Note: the PDK is modified. The flow below ran on ASAP7 with modified .lib files, in which the cells' delays, pin capacitances and power were randomly rescaled. The results are therefore not those of the original ASAP7. The other PDK files (.lef, .gds, wire RC) are unchanged.

## src/rtl/seq_pkg.sv

```systemverilog
// Shared types and helpers for the code sequencer: FSM states, code width
// and the wrap-around arithmetic used on every advance.
package seq_pkg;

  localparam int unsigned CODE_W = 5;

  typedef enum logic [1:0] {
    StIdle,
    StRun,
    StPause
  } state_e;

  // Count up, wrapping from max back to 0.
  function automatic logic [CODE_W-1:0] next_up(input logic [CODE_W-1:0] code,
                                                input logic [CODE_W-1:0] max);
    return (code >= max) ? '0 : code + CODE_W'(1);
  endfunction

  // Count down, wrapping from 0 up to max.
  function automatic logic [CODE_W-1:0] next_down(input logic [CODE_W-1:0] code,
                                                  input logic [CODE_W-1:0] max);
    return (code == '0) ? max : code - CODE_W'(1);
  endfunction

  // Limit a loaded value to the legal code range.
  function automatic logic [CODE_W-1:0] clamp(input logic [CODE_W-1:0] val,
                                              input logic [CODE_W-1:0] max);
    return (val > max) ? max : val;
  endfunction

endpackage

```

## src/rtl/tick_gen.sv

```systemverilog
// Prescaler: counts 0..DIV-1 while enabled and flags the terminal count.
// The count is held while disabled so a paused sequence resumes mid-period.
module tick_gen #(
  parameter int unsigned DIV = 4
) (
  input  logic clk,
  input  logic rst,
  input  logic i_clear,
  input  logic i_en,
  output logic o_tick
);

  localparam int unsigned CNT_W = 16;
  localparam logic [CNT_W-1:0] LAST = CNT_W'(DIV - 1);

  logic [CNT_W-1:0] r_count;
  logic             w_last;

  assign w_last = (r_count == LAST);
  assign o_tick = i_en && w_last;

  // Prescaler count: clear wins over enable, otherwise hold.
  always_ff @(posedge clk) begin
    if (rst || i_clear) begin
      r_count <= '0;
    end else if (i_en) begin
      r_count <= w_last ? '0 : r_count + CNT_W'(1);
    end
  end

endmodule

```

## src/rtl/code_sequencer.sv

```systemverilog
// Source stage for the 5-bit seven-segment decoder: steps a code through
// 0..MAX_CODE on a programmable timebase with run/pause/step/load control.
module code_sequencer
  import seq_pkg::*;
#(
  parameter int unsigned DIV      = 4,
  parameter int unsigned MAX_CODE = 31
) (
  input  logic              clk,
  input  logic              rst,
  input  logic              start,
  input  logic              stop,
  input  logic              step,
  input  logic              dir,
  input  logic              load,
  input  logic [CODE_W-1:0] load_val,
  output logic              b5,
  output logic              b4,
  output logic              b3,
  output logic              b2,
  output logic              b1,
  output logic              code_upd,
  output logic              running
);

  localparam logic [CODE_W-1:0] MAX_C = CODE_W'(MAX_CODE);

  state_e            r_state;
  logic [CODE_W-1:0] r_code;
  logic              r_upd;
  logic              r_running;

  logic              w_en;
  logic              w_clear;
  logic              w_tick;
  logic              w_adv;
  logic [CODE_W-1:0] w_next_code;

  // Prescaler only runs in RUN on cycles not pre-empted by load or stop.
  assign w_en    = (r_state == StRun) && !load && !stop;
  // Restart the period on load, on entry to RUN from IDLE, and on going idle.
  assign w_clear = load
                || (start && !stop && (r_state == StIdle))
                || (stop && (r_state == StPause));

  tick_gen #(
    .DIV (DIV)
  ) u_tick_gen (
    .clk     (clk),
    .rst     (rst),
    .i_clear (w_clear),
    .i_en    (w_en),
    .o_tick  (w_tick)
  );

  // Step is only meaningful outside RUN; tick is already RUN-qualified.
  assign w_adv       = (step && (r_state != StRun)) || w_tick;
  assign w_next_code = dir ? next_down(r_code, MAX_C) : next_up(r_code, MAX_C);

  // Control FSM with the code register and registered status outputs.
  always_ff @(posedge clk) begin
    if (rst) begin
      r_state   <= StIdle;
      r_code    <= '0;
      r_upd     <= 1'b0;
      r_running <= 1'b0;
    end else begin
      r_upd <= 1'b0;
      if (load) begin
        r_code <= clamp(load_val, MAX_C);
        r_upd  <= 1'b1;
      end else if (stop) begin
        case (r_state)
          StRun:   r_state <= StPause;
          StPause: r_state <= StIdle;
          default: r_state <= StIdle;
        endcase
        r_running <= 1'b0;
      end else if (start && (r_state != StRun)) begin
        r_state   <= StRun;
        r_running <= 1'b1;
      end else if (w_adv) begin
        r_code <= w_next_code;
        r_upd  <= 1'b1;
      end
    end
  end

  assign b5       = r_code[0];
  assign b4       = r_code[1];
  assign b3       = r_code[2];
  assign b2       = r_code[3];
  assign b1       = r_code[4];
  assign code_upd = r_upd;
  assign running  = r_running;

endmodule
```

## config.mk

```make
export PLATFORM = asap7
export DESIGN_NAME = code_sequencer
export DESIGN_NICKNAME = d
export VERILOG_FILES = /design/src/rtl/seq_pkg.sv /design/src/rtl/tick_gen.sv /design/src/rtl/code_sequencer.sv
export SDC_FILE = /design/constraint.sdc
export NUM_CORES = 1
export LEC_CHECK = 0
export ABC_AREA = 0
export BC_NLDM_LIB_FILES = /design/modified/asap7sc7p5t_AO_RVT_FF_nldm_211120.lib /design/modified/asap7sc7p5t_INVBUF_RVT_FF_nldm_220122.lib /design/modified/asap7sc7p5t_OA_RVT_FF_nldm_211120.lib /design/modified/asap7sc7p5t_SIMPLE_RVT_FF_nldm_211120.lib /design/modified/asap7sc7p5t_SEQ_RVT_FF_nldm_220123.lib
export BUFFER_PORTS_ARGS = -buffer_cell BUFx3_ASAP7_75t_R
export CAP_MARGIN = 25
export CORE_MARGIN = 1.5
export CORE_UTILIZATION = 58
export CORNER = BC
export DETAILED_ROUTE_END_ITERATION = 16
export MAX_ROUTING_LAYER = M5
export PLACE_DENSITY = 0.84
export SKIP_CTS_REPAIR_TIMING = 1
export SYNTH_ARGS = -nofsm -noshare
export SYNTH_HDL_FRONTEND = slang
export SYNTH_SLANG_ARGS = --single-unit
```

## constraint.sdc

```tcl
# times in ps, capacitances in fF
create_clock -name clk -period 150 [get_ports clk]
set_input_delay 22.5 -clock clk [delete_from_list [all_inputs] [get_ports clk]]
set_output_delay 22.5 -clock clk [all_outputs]
set_load 1 [all_outputs]
```

## asap7_excerpts/config.mk

```make
# Some lines of asap7/config.mk
# A value set with ?= is a default, which the design's own settings replace.
export DONT_USE_CELLS          = *x1p*_ASAP7* *xp*_ASAP7*
export DONT_USE_CELLS          += SDF* ICG*
export PLACE_DENSITY ?= 0.60
export MIN_ROUTING_LAYER       ?= M2
export MIN_CLK_ROUTING_LAYER   ?= M4
export MAX_ROUTING_LAYER       ?= M7
```

## asap7_excerpts/tech.lef

```lef
# Some lines of asap7/lef/asap7_tech_1x_201209.lef
LAYER M2
  TYPE ROUTING ;
  DIRECTION HORIZONTAL ;
  WIDTH 0.018 ;
  PITCH 0.045 0.036 ;
END M2
LAYER M3
  TYPE ROUTING ;
  DIRECTION VERTICAL ;
  PITCH 0.036 ;
  WIDTH 0.018 ;
END M3
LAYER M4
  TYPE ROUTING ;
  DIRECTION HORIZONTAL ;
  PITCH 0.048 ;
  WIDTH 0.024 ;
END M4
LAYER M5
  TYPE ROUTING ;
  DIRECTION VERTICAL ;
  PITCH 0.048 ;
  WIDTH 0.024 ;
END M5
LAYER M6
  TYPE ROUTING ;
  DIRECTION HORIZONTAL ;
  PITCH 0.064 ;
  WIDTH 0.032 ;
END M6
LAYER M7
  TYPE ROUTING ;
  DIRECTION VERTICAL ;
  PITCH 0.064 ;
  WIDTH 0.032 ;
  TYPE ROUTING ;
  DIRECTION VERTICAL ;
END M7
# Some lines of asap7/lef/asap7sc7p5t_28_R_1x_220121a.lef
SITE asap7sc7p5t
  CLASS CORE ;
  SIZE 0.054 BY 0.270 ;
END asap7sc7p5t
```

## asap7_excerpts/setRC.tcl

```tcl
# Some lines of asap7/setRC.tcl
# kohm/um and fF/um, for estimates until the routed wires are extracted.
set_layer_rc -layer M2 -resistance 4.62311E-02 -capacitance 1.84542E-01
set_layer_rc -layer M3 -resistance 3.63251E-02 -capacitance 1.53955E-01
set_layer_rc -layer M4 -resistance 2.03083E-02 -capacitance 1.89434E-01
set_layer_rc -layer M5 -resistance 1.93005E-02 -capacitance 1.71593E-01
set_layer_rc -layer M6 -resistance 1.18619E-02 -capacitance 1.76146E-01
set_layer_rc -layer M7 -resistance 1.25311E-02 -capacitance 1.47030E-01
set_wire_rc -signal -resistance 3.23151E-02 -capacitance 1.73323E-01
set_wire_rc -clock -resistance 5.13971E-02 -capacitance 1.44549E-01
```

## asap7_excerpts/modified/cells.lib

```liberty
/* Modified .lib (not the original ASAP7 values) */
/* Excerpt of the modified library that the flow read. Cells: for some kinds of gate, the type with
   the most instances after synthesis of the first run. It also covers part of the worst setup path
   after synthesis of the first run. Delay tables are given for some arcs of that path, cut to the
   rows and columns near its slews and loads. Further tables are examples, with their first few
   index points only. All files have the units and conditions of the first. Everything else is left
   out. */
/* /design/modified/asap7sc7p5t_AO_RVT_FF_nldm_211120.lib (modified) */
library (asap7sc7p5t_AO_RVT_FF_nldm_211120) {
  delay_model : table_lookup;
  capacitive_load_unit (1,ff);
  leakage_power_unit : "1pW";
  time_unit : "1ps";
  voltage_unit : "1V";
  nom_voltage : 0.77;
  lu_table_template (delay_template_7x7_x1) {
    variable_1 : input_net_transition;
    variable_2 : total_output_net_capacitance;
  }
  cell (AO21x1_ASAP7_75t_R) {
    area : 0.08748;
    leakage_power () {
      value : 172.232;
    }
    pin (Y) {
      direction : output;
      function : "(A1 * A2) + (B)";
      timing () {
        related_pin : "A1";
        timing_sense : positive_unate;
        timing_type : combinational;
        cell_rise (delay_template_7x7_x1) {
          index_1 ("5, 10, 20");
          index_2 ("0.72, 1.44");
          values ( \
            "7.50636, 8.89112", \
            "8.04084, 9.42786", \
            "8.92576, 10.3382" \
          );
        }
      }
    }
    pin (A1) {
      direction : input;
      capacitance : 0.440206;
      rise_capacitance : 0.440206;
      fall_capacitance : 0.434234;
    }
    pin (A2) {
      direction : input;
      capacitance : 0.450263;
      rise_capacitance : 0.450263;
      fall_capacitance : 0.450141;
    }
    pin (B) {
      direction : input;
      capacitance : 0.450469;
      rise_capacitance : 0.445041;
      fall_capacitance : 0.450469;
    }
  }
}
/* /design/modified/asap7sc7p5t_INVBUF_RVT_FF_nldm_220122.lib (modified) */
library (asap7sc7p5t_INVBUF_RVT_FF_nldm_211120) {
  lu_table_template (delay_template_7x7_x1) {
    variable_1 : input_net_transition;
    variable_2 : total_output_net_capacitance;
  }
  cell (BUFx2_ASAP7_75t_R) {
    area : 0.0729;
    leakage_power () {
      value : 101.765;
    }
    pin (Y) {
      direction : output;
      function : "A";
    }
    pin (A) {
      direction : input;
      capacitance : 0.427011;
      rise_capacitance : 0.427011;
      fall_capacitance : 0.426762;
    }
  }
  cell (BUFx6f_ASAP7_75t_R) {
    area : 0.1458;
    pin (Y) {
      direction : output;
      function : "A";
      timing () {
        related_pin : "A";
        timing_sense : positive_unate;
        timing_type : combinational;
        cell_fall (delay_template_7x7_x1) {
          index_1 ("5, 10");
          index_2 ("2.88, 5.76");
          values ( \
            "6.6474, 7.57701", \
            "7.61811, 8.54094" \
          );
        }
      }
    }
    pin (A) {
      direction : input;
      capacitance : 0.986538;
      rise_capacitance : 0.986538;
      fall_capacitance : 0.983919;
    }
  }
  cell (INVx1_ASAP7_75t_R) {
    area : 0.04374;
    leakage_power () {
      value : 41.4226;
    }
    pin (Y) {
      direction : output;
      function : "!A";
      timing () {
        related_pin : "A";
        timing_sense : negative_unate;
        timing_type : combinational;
        cell_rise (delay_template_7x7_x1) {
          index_1 ("5, 10");
          index_2 ("0.72, 1.44, 2.88");
          values ( \
            "2.57403, 3.55277, 5.4693", \
            "3.30653, 4.38621, 6.2941" \
          );
        }
      }
    }
    pin (A) {
      direction : input;
      capacitance : 0.540136;
      rise_capacitance : 0.540106;
      fall_capacitance : 0.540136;
    }
  }
}
/* /design/modified/asap7sc7p5t_OA_RVT_FF_nldm_211120.lib (modified) */
library (asap7sc7p5t_OA_RVT_FF_nldm_211120) {
  lu_table_template (delay_template_7x7_x1) {
    variable_1 : input_net_transition;
    variable_2 : total_output_net_capacitance;
  }
  cell (OA21x2_ASAP7_75t_R) {
    area : 0.10206;
    leakage_power () {
      value : 125.497;
    }
    pin (Y) {
      direction : output;
      function : "(A1 * B) + (A2 * B)";
      timing () {
        related_pin : "A1";
        timing_sense : positive_unate;
        timing_type : combinational;
        cell_rise (delay_template_7x7_x1) {
          index_1 ("5, 10");
          index_2 ("1.44, 2.88, 5.76");
          values ( \
            "8.52125, 9.89998, 12.2616", \
            "9.31748, 10.6965, 13.0563" \
          );
        }
      }
    }
    pin (A1) {
      direction : input;
      capacitance : 0.414299;
      rise_capacitance : 0.40878;
      fall_capacitance : 0.414299;
    }
    pin (A2) {
      direction : input;
      capacitance : 0.434488;
      rise_capacitance : 0.434488;
      fall_capacitance : 0.434442;
    }
    pin (B) {
      direction : input;
      capacitance : 0.426335;
      rise_capacitance : 0.426335;
      fall_capacitance : 0.421599;
    }
  }
}
/* /design/modified/asap7sc7p5t_SIMPLE_RVT_FF_nldm_211120.lib (modified) */
library (asap7sc7p5t_SIMPLE_RVT_FF_nldm_250407) {
  lu_table_template (delay_template_7x7) {
    variable_1 : input_net_transition;
    variable_2 : total_output_net_capacitance;
  }
  power_lut_template (power_template_7x7) {
    variable_1 : input_transition_time;
    variable_2 : total_output_net_capacitance;
  }
  cell (AND2x2_ASAP7_75t_R) {
    area : 0.08748;
    cell_leakage_power : 180.951;
    leakage_power () {
      value : 180.951;
    }
    pin (Y) {
      direction : output;
      function : "(A * B)";
      internal_power () {
        related_pin : "B";
        rise_power (power_template_7x7) {
          index_1 ("5, 10, 20");
          index_2 ("1.44, 2.88, 5.76");
          values ( \
            "0.687194, 0.710142, 0.73223", \
            "0.676803, 0.696862, 0.721184", \
            "0.663726, 0.676133, 0.702186" \
          );
        }
      }
    }
    pin (A) {
      direction : input;
      capacitance : 0.492008;
      rise_capacitance : 0.492008;
      fall_capacitance : 0.482185;
    }
    pin (B) {
      direction : input;
      capacitance : 0.502;
      rise_capacitance : 0.501241;
      fall_capacitance : 0.502;
    }
  }
  cell (AND2x4_ASAP7_75t_R) {
    area : 0.1458;
    pin (Y) {
      direction : output;
      function : "(A * B)";
      timing () {
        related_pin : "B";
        timing_sense : positive_unate;
        timing_type : combinational;
        cell_rise (delay_template_7x7) {
          index_1 ("5, 10");
          index_2 ("2.88, 5.76");
          values ( \
            "9.69395, 11.4162", \
            "10.6993, 12.4189" \
          );
        }
      }
    }
    pin (A) {
      direction : input;
      capacitance : 0.981612;
      rise_capacitance : 0.981612;
      fall_capacitance : 0.961942;
    }
    pin (B) {
      direction : input;
      capacitance : 0.945951;
      rise_capacitance : 0.944272;
      fall_capacitance : 0.945951;
    }
  }
  cell (NAND2x1_ASAP7_75t_R) {
    area : 0.08748;
    cell_leakage_power : 88.3576;
    leakage_power () {
      value : 88.3576;
    }
    pin (Y) {
      direction : output;
      function : "(!A) + (!B)";
      timing () {
        related_pin : "A";
        timing_sense : negative_unate;
        timing_type : combinational;
        cell_rise (delay_template_7x7) {
          index_1 ("5, 10, 20");
          index_2 ("0.72, 1.44, 2.88");
          values ( \
            "5.42846, 6.83004, 9.55451", \
            "6.57579, 7.98574, 10.7288", \
            "8.60601, 10.2836, 13.1348" \
          );
        }
      }
    }
    pin (A) {
      direction : input;
      capacitance : 0.927923;
      rise_capacitance : 0.927923;
      fall_capacitance : 0.898967;
    }
    pin (B) {
      direction : input;
      capacitance : 0.929273;
      rise_capacitance : 0.927888;
      fall_capacitance : 0.929273;
    }
  }
  cell (NOR2x1_ASAP7_75t_R) {
    area : 0.08748;
    cell_leakage_power : 80.7363;
    leakage_power () {
      value : 80.7363;
    }
    pin (Y) {
      direction : output;
      function : "(!A * !B)";
      timing () {
        related_pin : "A";
        timing_sense : negative_unate;
        timing_type : combinational;
        cell_rise (delay_template_7x7) {
          index_1 ("5, 10");
          index_2 ("0.72, 1.44, 2.88");
          values ( \
            "4.53052, 5.7919, 8.25898", \
            "5.3443, 6.64594, 9.12536" \
          );
        }
      }
    }
    pin (A) {
      direction : input;
      capacitance : 0.904235;
      rise_capacitance : 0.873783;
      fall_capacitance : 0.904235;
    }
    pin (B) {
      direction : input;
      capacitance : 0.916478;
      rise_capacitance : 0.916478;
      fall_capacitance : 0.914851;
    }
  }
  cell (OR2x2_ASAP7_75t_R) {
    area : 0.08748;
    pin (Y) {
      direction : output;
      function : "(A) + (B)";
      timing () {
        related_pin : "B";
        timing_sense : positive_unate;
        timing_type : combinational;
        cell_fall (delay_template_7x7) {
          index_1 ("10, 20");
          index_2 ("1.44, 2.88");
          values ( \
            "11.1609, 12.7054", \
            "13.0693, 14.6052" \
          );
        }
      }
    }
    pin (A) {
      direction : input;
      capacitance : 0.43633;
      rise_capacitance : 0.426748;
      fall_capacitance : 0.43633;
    }
    pin (B) {
      direction : input;
      capacitance : 0.434752;
      rise_capacitance : 0.434752;
      fall_capacitance : 0.434318;
    }
  }
  cell (OR3x1_ASAP7_75t_R) {
    area : 0.08748;
    cell_leakage_power : 88.8242;
    leakage_power () {
      value : 88.8242;
    }
    pin (Y) {
      direction : output;
      function : "(A) + (B) + (C)";
    }
    pin (A) {
      direction : input;
      capacitance : 0.496808;
      rise_capacitance : 0.496808;
      fall_capacitance : 0.495875;
    }
    pin (B) {
      direction : input;
      capacitance : 0.466022;
      rise_capacitance : 0.45711;
      fall_capacitance : 0.466022;
    }
    pin (C) {
      direction : input;
      capacitance : 0.491164;
      rise_capacitance : 0.481204;
      fall_capacitance : 0.491164;
    }
  }
  cell (OR5x1_ASAP7_75t_R) {
    area : 0.11664;
    pin (Y) {
      direction : output;
      function : "(A) + (B) + (C) + (D) + (E)";
      timing () {
        related_pin : "E";
        timing_sense : positive_unate;
        timing_type : combinational;
        cell_fall (delay_template_7x7) {
          index_1 ("5, 10");
          index_2 ("0.72, 1.44");
          values ( \
            "19.8502, 21.8505", \
            "20.3767, 22.372" \
          );
        }
      }
    }
    pin (A) {
      direction : input;
      capacitance : 0.431178;
      rise_capacitance : 0.431178;
      fall_capacitance : 0.429731;
    }
    pin (B) {
      direction : input;
      capacitance : 0.397083;
      rise_capacitance : 0.388424;
      fall_capacitance : 0.397083;
    }
    pin (C) {
      direction : input;
      capacitance : 0.39556;
      rise_capacitance : 0.386481;
      fall_capacitance : 0.39556;
    }
    pin (D) {
      direction : input;
      capacitance : 0.395869;
      rise_capacitance : 0.386084;
      fall_capacitance : 0.395869;
    }
    pin (E) {
      direction : input;
      capacitance : 0.426853;
      rise_capacitance : 0.416445;
      fall_capacitance : 0.426853;
    }
  }
  cell (XOR2x2_ASAP7_75t_R) {
    area : 0.16038;
    cell_leakage_power : 277.587;
    leakage_power () {
      value : 277.587;
    }
    pin (Y) {
      direction : output;
      function : "(A * !B) + (!A * B)";
      timing () {
        related_pin : "B";
        timing_sense : non_unate;
        timing_type : combinational;
        cell_rise (delay_template_7x7) {
          index_1 ("5, 10, 20");
          index_2 ("1.44, 2.88");
          values ( \
            "16.1543, 17.9347", \
            "17.2666, 19.0521", \
            "19.2796, 21.0635" \
          );
        }
      }
      internal_power () {
        related_pin : "B";
        rise_power (power_template_7x7) {
          index_1 ("5, 10");
          index_2 ("1.44, 2.88");
          values ( \
            "1.24706, 1.26009", \
            "1.23526, 1.25091" \
          );
        }
      }
    }
    pin (A) {
      direction : input;
      capacitance : 1.00578;
      rise_capacitance : 0.927906;
      fall_capacitance : 1.00578;
    }
    pin (B) {
      direction : input;
      capacitance : 1.09256;
      rise_capacitance : 1.09256;
      fall_capacitance : 1.08595;
    }
  }
}
/* /design/modified/asap7sc7p5t_SEQ_RVT_FF_nldm_220123.lib (modified) */
library (asap7sc7p5t_SEQ_RVT_FF_nldm_220123) {
  lu_table_template (delay_template_7x7) {
    variable_1 : input_net_transition;
    variable_2 : total_output_net_capacitance;
  }
  power_lut_template (passive_power_template_7x1) {
    variable_1 : input_transition_time;
  }
  cell (DFFHQNx1_ASAP7_75t_R) {
    area : 0.2916;
    leakage_power () {
      value : 244.131;
    }
    pin (QN) {
      direction : output;
      function : "IQN";
      timing () {
        related_pin : "CLK";
        timing_sense : non_unate;
        timing_type : rising_edge;
        cell_fall (delay_template_7x7) {
          index_1 ("5, 10");
          index_2 ("0.72, 1.44, 2.88, 5.76");
          values ( \
            "24.8102, 27.5575, 32.0054, 38.8276", \
            "25.9844, 28.7342, 33.1831, 40.0046" \
          );
        }
      }
    }
    pin (CLK) {
      direction : input;
      capacitance : 0.52723;
      rise_capacitance : 0.522623;
      fall_capacitance : 0.52723;
      internal_power () {
        when : "(!D * !QN)";
        fall_power (passive_power_template_7x1) {
          index_1 ("5, 10, 20");
          values ( \
            "0.664244, 0.658882, 0.65411" \
          );
        }
      }
    }
    pin (D) {
      direction : input;
      capacitance : 0.627563;
      rise_capacitance : 0.627563;
      fall_capacitance : 0.625449;
    }
    ff (IQN,IQNN) {
      clocked_on : "CLK";
      next_state : "!D";
    }
  }
}
```

The following results are with the modified .lib, not the original.
# Cells and area after synthesis of the first run, for the excerpt's cell types
[synth_cells_by_type]
columns = ["lib_cell", "count", "area_um2"]
rows = [
  ["DFFHQNx1", 24, 6.998],
  ["INVx1", 16, 0.700],
  ["BUFx2", 11, 0.802],
  ["AND2x2", 10, 0.875],
  ["NAND2x1", 9, 0.787],
  ["OA21x2", 8, 0.816],
  ["AO21x1", 8, 0.700],
  ["XOR2x2", 7, 1.123],
  ["NOR2x1", 7, 0.612],
  ["OR3x1", 7, 0.612],
  ["OR2x2", 6, 0.525],
  ["OR5x1", 4, 0.467],
  ["BUFx6f", 3, 0.437],
  ["AND2x4", 1, 0.146],
  ["types not in the excerpt (13)", 44, 5.161],
  ["all cells", 165, 20.762],
]

# Cell delays on the worst setup path before layout of the first run
# Ideal clock, no wire load.
[synth_launch]
path_type = "register to register"
launch_clock_arrival_ps = 0.0
[synth_arcs]
columns = ["lib_cell", "pins", "edges", "input_slew_ps", "load_cap_fF", "cell_delay_ps", "t_out_ps"]
rows = [
  ["DFFHQNx1", "CLK to QN", "rise to fall", 0.0, 2.68, 30.2, 30.2],
  ["OR2x2", "B to Y", "fall to fall", 18.3, 0.43, 11.7, 41.9],
  ["OR5x1", "E to Y", "fall to fall", 3.6, 1.38, 21.5, 63.4],
  ["BUFx6f", "A to Y", "fall to fall", 9.4, 5.50, 8.3, 71.8],
  ["OR5x1", "C to Y", "fall to fall", 4.6, 2.65, 23.4, 95.2],
  ["XOR2x2", "B to Y", "fall to rise", 13.5, 0.94, 17.4, 112.5],
  ["AND2x4", "B to Y", "rise to rise", 5.2, 0.63, 8.4, 120.9],
]
[synth_capture]
t_arrival_ps = 120.9
required_ps = 138.7
setup_slack_ps = 17.8

The following results are with the modified .lib, not the original.
==> results.toml, run 1 <==
[logic_synthesis]
ys_seq_area_share_pct = 33.7
syn_avg_cell_area_sq_um = 0.126
synth_nets = 177
yosysWarningCount = 1
synth_async_sr_flop_share_pct = 0
syn_inst = 165
ys_ff_latch = 24
synth_ff_type = "DFFHQNx1"
synth_area_sq_um = 20.8
synth_cell_types = 27

[worst_setup_path]
rr_worst_depth = 5
r2r_start = "u_tick_gen.r_count[6]$_SDFFE_PP0P_"
path_class = "reg2reg"
critPathLaunchType = "flop"
end_kind = "flop"
r2r_slack_ps = 16
worstPathRequired_ps = 165
regToRegEndpoint = "u_tick_gen.r_count[14]$_SDFFE_PP0P_"
path_max_fanout = 4
worstPathArrival_ps = 149

[die]
fp.coreArea_sq_um = 33.7
die_w_um = 8.98
ios = 19
die_h_um = 8.98
initial_utilization_pct = 61.6
fp-row-count = 21
die_area_sq_um = 80.7

[cts]
cts_made_buffers = 3
clock-sinks = 24
clockRootBuffer = "BUFx2"
htreeDepth = 1
cts.clk_slew.worst_paths_ps = 19
cts_buffer_depth = 2
clk_latency_ps = 21
cts_tree = "done"

[finish]
post-route-util_pct = 68.5
drive_above_1_share_pct = 38.8
final_cells = 220
final_common_cell = "DFFHQNx1"
nFillCells = 162
areaGrowthSynthToFinish_pct = 11.1
layout_common_cells = "DFFHQNx1, BUFx3, INVx1"
antennaDiodeCount = 0
fin_nets = 191

[flow_run]
max_cap_violations = 0

[detailed_routing]
firstDrtPassIters = 3
wire_per_inst_um = 1.61
top_layer = "M5"
via_count = 1468
drc = 0
wl_m4_um = 38
viasPerCell = 6.67
postRouteAntennaNets = 0
drtIter0Drc = 44
route.m3.wl_um = 162
wl_m2_um = 144
postRouteWirelength_um = 354

[timing]
max_slew.worst_pin.slew_ps = 30.0
slew_headroom_pct = 90.6
period_needed_ps = 134
rsz0062_at_grt = "no"
clock_skew_ps = 2.52
setup_tns_ps = 0
finalSetupViolations = 0
period_share_pct = 89.4
clock.fmax_ghz = 7.46
slew_violations = 0
final-hold-violation-count = 0

[placed_design]
dp_hpwl_um = 282
numPortBuffers = 18
place.gp.congestion = 0.540
dp_cells = 216

[pwr]
share_seq_of_total_power_pct = 55.9
powerDensity_nw_per_um2 = 17900
power_frac_comb_pct = 18.6
power_switching_uw = 116
clkPwrFrac_pct = 25.5
switching_share_pct = 28.0
internal_power_uw = 298
ir_worst_vdd_mv = 6.46
p_leak_uw = 0.0226

[global_routing]
grt-ovfl-total = 0
grt_max_degree = 17
grt_pass1_wl_um = 596
grt.total_usage_pct = 7.44
grt_pass1_vias = 1349

[worst_hold_path]
hold-path-endpoint = "r_code[1]$_SDFFE_PP0P_"
min-delay-start = "rst"
hold_class = "in2reg"
hold_depth = 2

[status]
outcome = "complete, no violations"
[flip-flops by register name, indices dropped and copies added, names as in the netlist]
register and cells:
r_state 2, u_tick_gen.r_count 16, code_upd 1, r_code 5
[per-layer routing]
metal	vias to the layer above	global-route usage, %
M6	0	-
M3	95	10.9
M4	12	2.40
M7	-	-
M1	598	-
M5	0	0.973
M2	763	13.4
[final cells by class]
cell class / count / area, sq um / share of cell area [%]
timing repair buffer: 23 / 2.01 / 8.72
sequential: 24 / 7.00 / 30.3
inverter: 16 / 0.700 / 3.03
clock inverter: 1 / 0.0875 / 0.379
multi-input combinational: 111 / 11.8 / 51.3
clock buffer: 3 / 0.219 / 0.948
tap: 42 / 1.22 / 5.31
[cells in the mapped netlist, drive strengths merged, types with 3 or more instances]
cell / n / area share [%]
AND2: 11 / 4.9
AND3: 10 / 4.2
AND4: 8 / 3.9
AO21: 8 / 3.4
AO33: 3 / 2.1
BUF: 14 / 6.0
DFFHQN: 24 / 34
INV: 16 / 3.4
NAND2: 9 / 3.8
NOR2: 7 / 2.9
OA21: 8 / 3.9
OA211: 3 / 1.7
OAI21: 5 / 2.8
OR2: 6 / 2.5
OR3: 7 / 2.9
OR4: 6 / 2.9
OR5: 4 / 2.2
XNOR2: 3 / 2.3
XOR2: 7 / 5.4
[logic make-up after synthesis]
kind of cell           synth area share, %
AND/OR/NAND/NOR                       31.8
AO/OA/AOI/OAI                         17.4
buffers and inverters                 9.34
flip-flops                            33.7
XOR/XNOR                              7.72
[worst max-delay path, stage by stage (launching register included)]
cell and delay [ps]:
DFFHQNx1 36, OR3x1 16, OR5x1 23, OR5x1 26, XOR2x2 18, AND2x4 8
[per-stage QoR]
step | hold slack [ps] | total power [uW] | area (sq um) | worst slack (ps)
global placement | 27.8 | 315 | 22.8 | 12.5
CTS | 3.79 | 415 | 23.1 | 17.0
floorplan | 27.5 | 301 | 20.8 | 17.8
finish | 3.91 | 413 | 23.1 | 15.9
global route | 3.33 | 425 | 23.1 | 13.3
detailed placement | 27.6 | 317 | 22.8 | 10.3
[power by group through the flow]
stage / registers, uW / clock network, uW / logic [uW]
finish: 231 / 105 / 77.0
global route: 231 / 113 / 80.7
CTS: 231 / 106 / 77.5
detailed placement: 239 / 0 / 77.3
global placement: 239 / 0 / 75.8
floorplan: 237 / 0 / 63.5
[worst max path at each step]
stage	cells after the start	startpoint	endpoint	slack, ps
finish	5	u_tick_gen.r_count[6]$_SDFFE_PP0P_	u_tick_gen.r_count[14]$_SDFFE_PP0P_	16
global route	5	u_tick_gen.r_count[7]$_SDFFE_PP0P_	u_tick_gen.r_count[14]$_SDFFE_PP0P_	13
CTS	5	u_tick_gen.r_count[7]$_SDFFE_PP0P_	u_tick_gen.r_count[14]$_SDFFE_PP0P_	17
detailed placement	7	load	u_tick_gen.r_count[7]$_SDFFE_PP0P_	10
global placement	7	load	u_tick_gen.r_count[7]$_SDFFE_PP0P_	12
floorplan	6	u_tick_gen.r_count[1]$_SDFFE_PP0P_	u_tick_gen.r_count[14]$_SDFFE_PP0P_	18
Note: power is estimated with default switching activity, not from simulation.
==> run 2, diff against run 1 <==
Settings changed: HOLD_SLACK_MARGIN set to 8.0.
The following results are with the modified .lib, not the original.
==> run 2 against run 1 <==
  * Hold slack gained 6.1 ps
  * Design area increased by 0.32%
  * Sequential power about the same
  * Global-route usage unchanged
  * Die area did not move
  * Via count is 0.14% lower
  * Flip-flop and latch count did not move
  * Sequential share of layout area decreased by 0.096 points
  * Total power rose by 0.19%
  * Routed wire length rose by 0.56%
  * Largest power group unchanged
  * Highest routed layer unchanged
==> results.toml, run 2 (synthesis results as in run 1) <==
[status]
outcome = "complete, no violations"

[finish]
layout_common_cells = "DFFHQNx1, BUFx3, INVx1"
final_cells = 221
final_common_cell = "DFFHQNx1"
reg_top3 = "u_tick_gen.r_count x16, r_code x5, r_state x2"
areaGrowthSynthToFinish_pct = 11.4
fin_nets = 192
drive_above_1_share_pct = 39.1
largest_register_ffs = 16
design_area_sq_um = 23.1
antennaDiodeCount = 0
largest_register = "u_tick_gen.r_count"

[detailed_routing]
route.m3.wl_um = 166
wire_per_inst_um = 1.61
postRouteAntennaNets = 0
wl_m4_um = 38
viasPerCell = 6.63
wl_m2_um = 144
drc = 0
drtIter0Drc = 48
via_count = 1466
firstDrtPassIters = 2
postRouteWirelength_um = 356

[die]
die_area_sq_um = 80.7
die_h_um = 8.98
initial_utilization_pct = 61.6
ios = 19
fp-row-count = 21
die_w_um = 8.98
fp.coreArea_sq_um = 33.7

[worst_setup_path]
r2r_start = "u_tick_gen.r_count[6]$_SDFFE_PP0P_"
path_max_fanout = 4
setup.worst_path.start = "u_tick_gen.r_count[6]$_SDFFE_PP0P_"
crit_end = "u_tick_gen.r_count[14]$_SDFFE_PP0P_"
rr_worst_depth = 5
path_class = "reg2reg"
critPathLaunchType = "flop"
worstPathArrival_ps = 149
regToRegEndpoint = "u_tick_gen.r_count[14]$_SDFFE_PP0P_"
worstPathRequired_ps = 165
r2r_slack_ps = 16
end_kind = "flop"

[timing]
period_share_pct = 89.4
period_needed_ps = 134
setup_ws_ps = 15.9
slew_violations = 0
clock_skew_ps = 2.37
rsz0062_at_grt = "no"
setup_tns_ps = 0
max_slew.worst_pin.slew_ps = 30.0
finalSetupViolations = 0
slew_headroom_pct = 90.6
clock.fmax_ghz = 7.46
final-hold-violation-count = 0

[cts]
cts.clk_slew.worst_paths_ps = 19
clockRootBuffer = "BUFx2"
cts_tree = "done"
clk_latency_ps = 21
cts_made_buffers = 3
htreeDepth = 1
cts_buffer_depth = 2
clock-sinks = 24

[placed_design]
numPortBuffers = 18
place_ws_ps = 10.3
dp_hpwl_um = 282
dp_cells = 216
placed_area_sq_um = 22.8
place.gp.congestion = 0.540

[pwr]
p_total_uw = 414
ir_worst_vdd_mv = 6.47
powerDensity_nw_per_um2 = 17900
p_leak_uw = 0.0226

[global_routing]
grt_pass1_wl_um = 596
grt.total_usage_pct = 7.44
grt-ovfl-total = 0
grt_max_degree = 17
grt_pass1_vias = 1349

[flow_run]
max_cap_violations = 0

[worst_hold_path]
hold_class = "in2reg"
-- run 2: cell types whose count changed in the layout (fill, tap and decap cells not counted), sizes merged --
cell / before / now
BUF: 26 / 27
-- run 2: final cells by class --
class,instances,area (sq um)
clock buffers,3,0.219
fillers,160,10.5
well taps,42,1.22
clock inverters,1,0.0875
repair buffers,24,2.08
flip-flops and latches,24,7.00
multi-input cells,111,11.8
inverters,16,0.700
-- run 2: worst min path at each step --
stage	cells after the start	slack [ps]	endpoint	startpoint
3_5_place_dp	2	28	r_code[1]$_SDFFE_PP0P_	rst
6_report	3	10	r_code[1]$_SDFFE_PP0P_	rst
2_1_floorplan	2	28	r_code[1]$_SDFFE_PP0P_	rst
5_1_grt	3	10	r_code[1]$_SDFFE_PP0P_	rst
4_1_cts	2	4	r_code[1]$_SDFFE_PP0P_	rst
3_3_place_gp	2	28	r_code[1]$_SDFFE_PP0P_	rst
-- run 2: routing by layer --
| layer | track usage [%] | part of all wire (%) | vias to the layer above |
|---|---|---|---|
| M1 | - | - | 600 |
| M2 | 13.4 | 40 | 759 |
| M7 | - | 0 | - |
| M4 | 2.40 | 11 | 12 |
| M3 | 10.9 | 47 | 95 |
| M6 | - | 0 | 0 |
| M5 | 0.973 | 1.7 | 0 |
-- run 2: through the flow --
stage | util (%) | hold slack [ps]
after CTS | 68.5 | 3.79
final | 68.7 | 10.0
after global routing | 68.7 | 9.71
after detailed placement | 67.6 | 27.6
after floorplan | - | 27.5
after global placement | 67.6 | 27.8
-- run 2: worst max-delay path: stages, from the launching register on --
cell	delay [ps]
DFFHQNx1	36
OR3x1	17
OR5x1	23
OR5x1	26
XOR2x2	18
AND2x4	8
-- run 2: power by group --
part	switching, uW	leakage, uW	internal [uW]
registers	6.24	0.00637	225
logic	32.1	0.0160	45.4
clock network	77.6	0.000235	27.9
total	116	0.0226	298
==> run 3, diff against run 2 <==
Settings changed: CORE_UTILIZATION 58 to 30, PLACE_DENSITY 0.84 to 0.52, TNS_END_PERCENT set to 1.
The following results are with the modified .lib, not the original.
==> run 3 against run 2 <==
  * Flip-flop and latch count did not move
  * First-iteration DRC count up 2.1%
  * Clock skew is 0.31 ps lower
  * Die area grew 59%
  * Non-clock buffer count rose by 2
  * Highest routed layer unchanged
==> results.toml, run 3 (synthesis results as in run 1) <==
[worst_setup_path]
max_stage_delay_ps = 32
rr_worst_depth = 5
setup.worst_path.start = "u_tick_gen.r_count[1]$_SDFFE_PP0P_"
path_class = "reg2reg"
path_common_cell = "OR5x1"
end_kind = "flop"
worstPathArrival_ps = 147
crit_family = "simple AND/OR/NAND/NOR gates"
critPathLaunchType = "flop"
path_max_fanout = 11
worstPathRequired_ps = 166
r2r_start = "u_tick_gen.r_count[1]$_SDFFE_PP0P_"
crit_cells = 5
worst_path_max_delay_cell = "OR5x1"
crit_chain = "OR2x2, OR5x1, OR5x1, XOR2x2, AND2x2"
path_buf_inv = 0

[finish]
drive_above_1_share_pct = 39.8
reg_top3 = "u_tick_gen.r_count x16, r_code x5, r_state x2"
final_cells = 241
areaGrowthSynthToFinish_pct = 14.8
largest_register_ffs = 16
layout_common_cells = "BUFx3, DFFHQNx1, INVx1"
nFillCells = 348
fin_nets = 194
largest_register = "u_tick_gen.r_count"
final_common_cell = "BUFx3"
final-seq-area_sq_um = 7.00
multi_input_area_sq_um = 11.8
antennaDiodeCount = 0

[detailed_routing]
drtIter0Drc = 49
firstDrtPassIters = 2
drc = 0
via_count = 1437
wl_m2_um = 164
viasPerCell = 5.96
postRouteWirelength_um = 380
route.m3.wl_um = 183
wl_m4_um = 24
postRouteAntennaNets = 0
wire_per_inst_um = 1.58

[worst_hold_path]
hold_class = "in2reg"
min-delay-start = "rst"
hold_depth = 3

[die]
initial_utilization_pct = 31.0
die_h_um = 11.3
fp-row-count = 30
die_w_um = 11.3
fp.coreArea_sq_um = 66.9
ios = 19
die_area_sq_um = 128

[timing]
final-hold-violation-count = 0
period_share_pct = 87.9
setup_ws_ps = 18.2
rsz0062_at_grt = "no"
clock_skew_ps = 2.06
worst_hold_slack_ps = 10.0
finalSetupViolations = 0
clock.fmax_ghz = 7.59
setup_tns_ps = 0
period_needed_ps = 132
slew_headroom_pct = 90.3
slew_violations = 0
max_slew.worst_pin.slew_ps = 30.9

[flow_run]
max_cap_violations = 0

[cts]
cts_tree = "done"
clock-sinks = 24
cts_made_buffers = 3
clk_latency_ps = 21
cts.clk_slew.worst_paths_ps = 19
clockRootBuffer = "BUFx2"
htreeDepth = 1
cts_buffer_depth = 2

[global_routing]
grt_pass1_vias = 1363
grt_max_degree = 17
grt_pass1_wl_um = 625
grt.total_usage_pct = 4.96
grt-ovfl-total = 0

[placed_design]
numPortBuffers = 18
place_ws_ps = 11.4
dp_hpwl_um = 293
place.gp.congestion = 0.567
dp_cells = 236

[pwr]
p_leak_uw = 0.0229
ir_worst_vdd_mv = 3.64
powerDensity_nw_per_um2 = 17500

[status]
outcome = "complete, no violations"
## run 3: cell types whose count changed in the layout (fill, tap and decap cells not counted)
| cell | change |
|---|---|
| BUFx3 | +2 |
## run 3: worst paths after layout
path	endpoint	slack (ps)
min reg2reg	u_tick_gen.r_count[4]$_SDFFE_PP0P_	32
max reg2reg	u_tick_gen.r_count[10]$_SDFFE_PP0P_	18
max	u_tick_gen.r_count[10]$_SDFFE_PP0P_	18
min	r_code[1]$_SDFFE_PP0P_	10
## run 3: per-stage QoR
stage          utilization, %  cell area, sq um  total power [uW]
4_1_cts                  35.5              23.8               422
6_report                 35.6              23.8               418
3_5_place_dp             35.1              23.5               318
3_3_place_gp             35.1              23.5               317
5_1_grt                  35.6              23.8               434
2_1_floorplan               -              20.8               301
## run 3: cell type report
cell class | instances | area share (%)
Clock buffer | 3 | 0.917
Clock inverter | 1 | 0.367
Inverter | 16 | 2.94
Multi-Input combinational cell | 111 | 49.6
Sequential cell | 24 | 29.4
Tap cell | 60 | 7.34
Timing Repair Buffer | 26 | 9.48
## run 3: worst min-delay path, delay by kind of cell
| family | cells | cell delay, ps |
|---|---|---|
| AO/OA/AOI/OAI | 1 | 4 |
| buffers and inverters | 2 | 13 |
## run 3: power breakdown
part / internal [uW] / switching, uW / total [uW] / leakage, uW
combinational: 46.0 / 32.7 / 78.7 / 0.0163
clock: 27.9 / 80.4 / 108 / 0.000235
sequential: 225 / 6.41 / 231 / 0.00637
total: 299 / 119 / 418 / 0.0229
## run 3: metal layers
layer  global-route usage [%]  part of all wire (%)
M7                          -                     0
M6                          -                     0
M5                       1.12                   1.8
M4                       1.40                   6.3
M3                       7.61                    48
M2                       8.38                    43
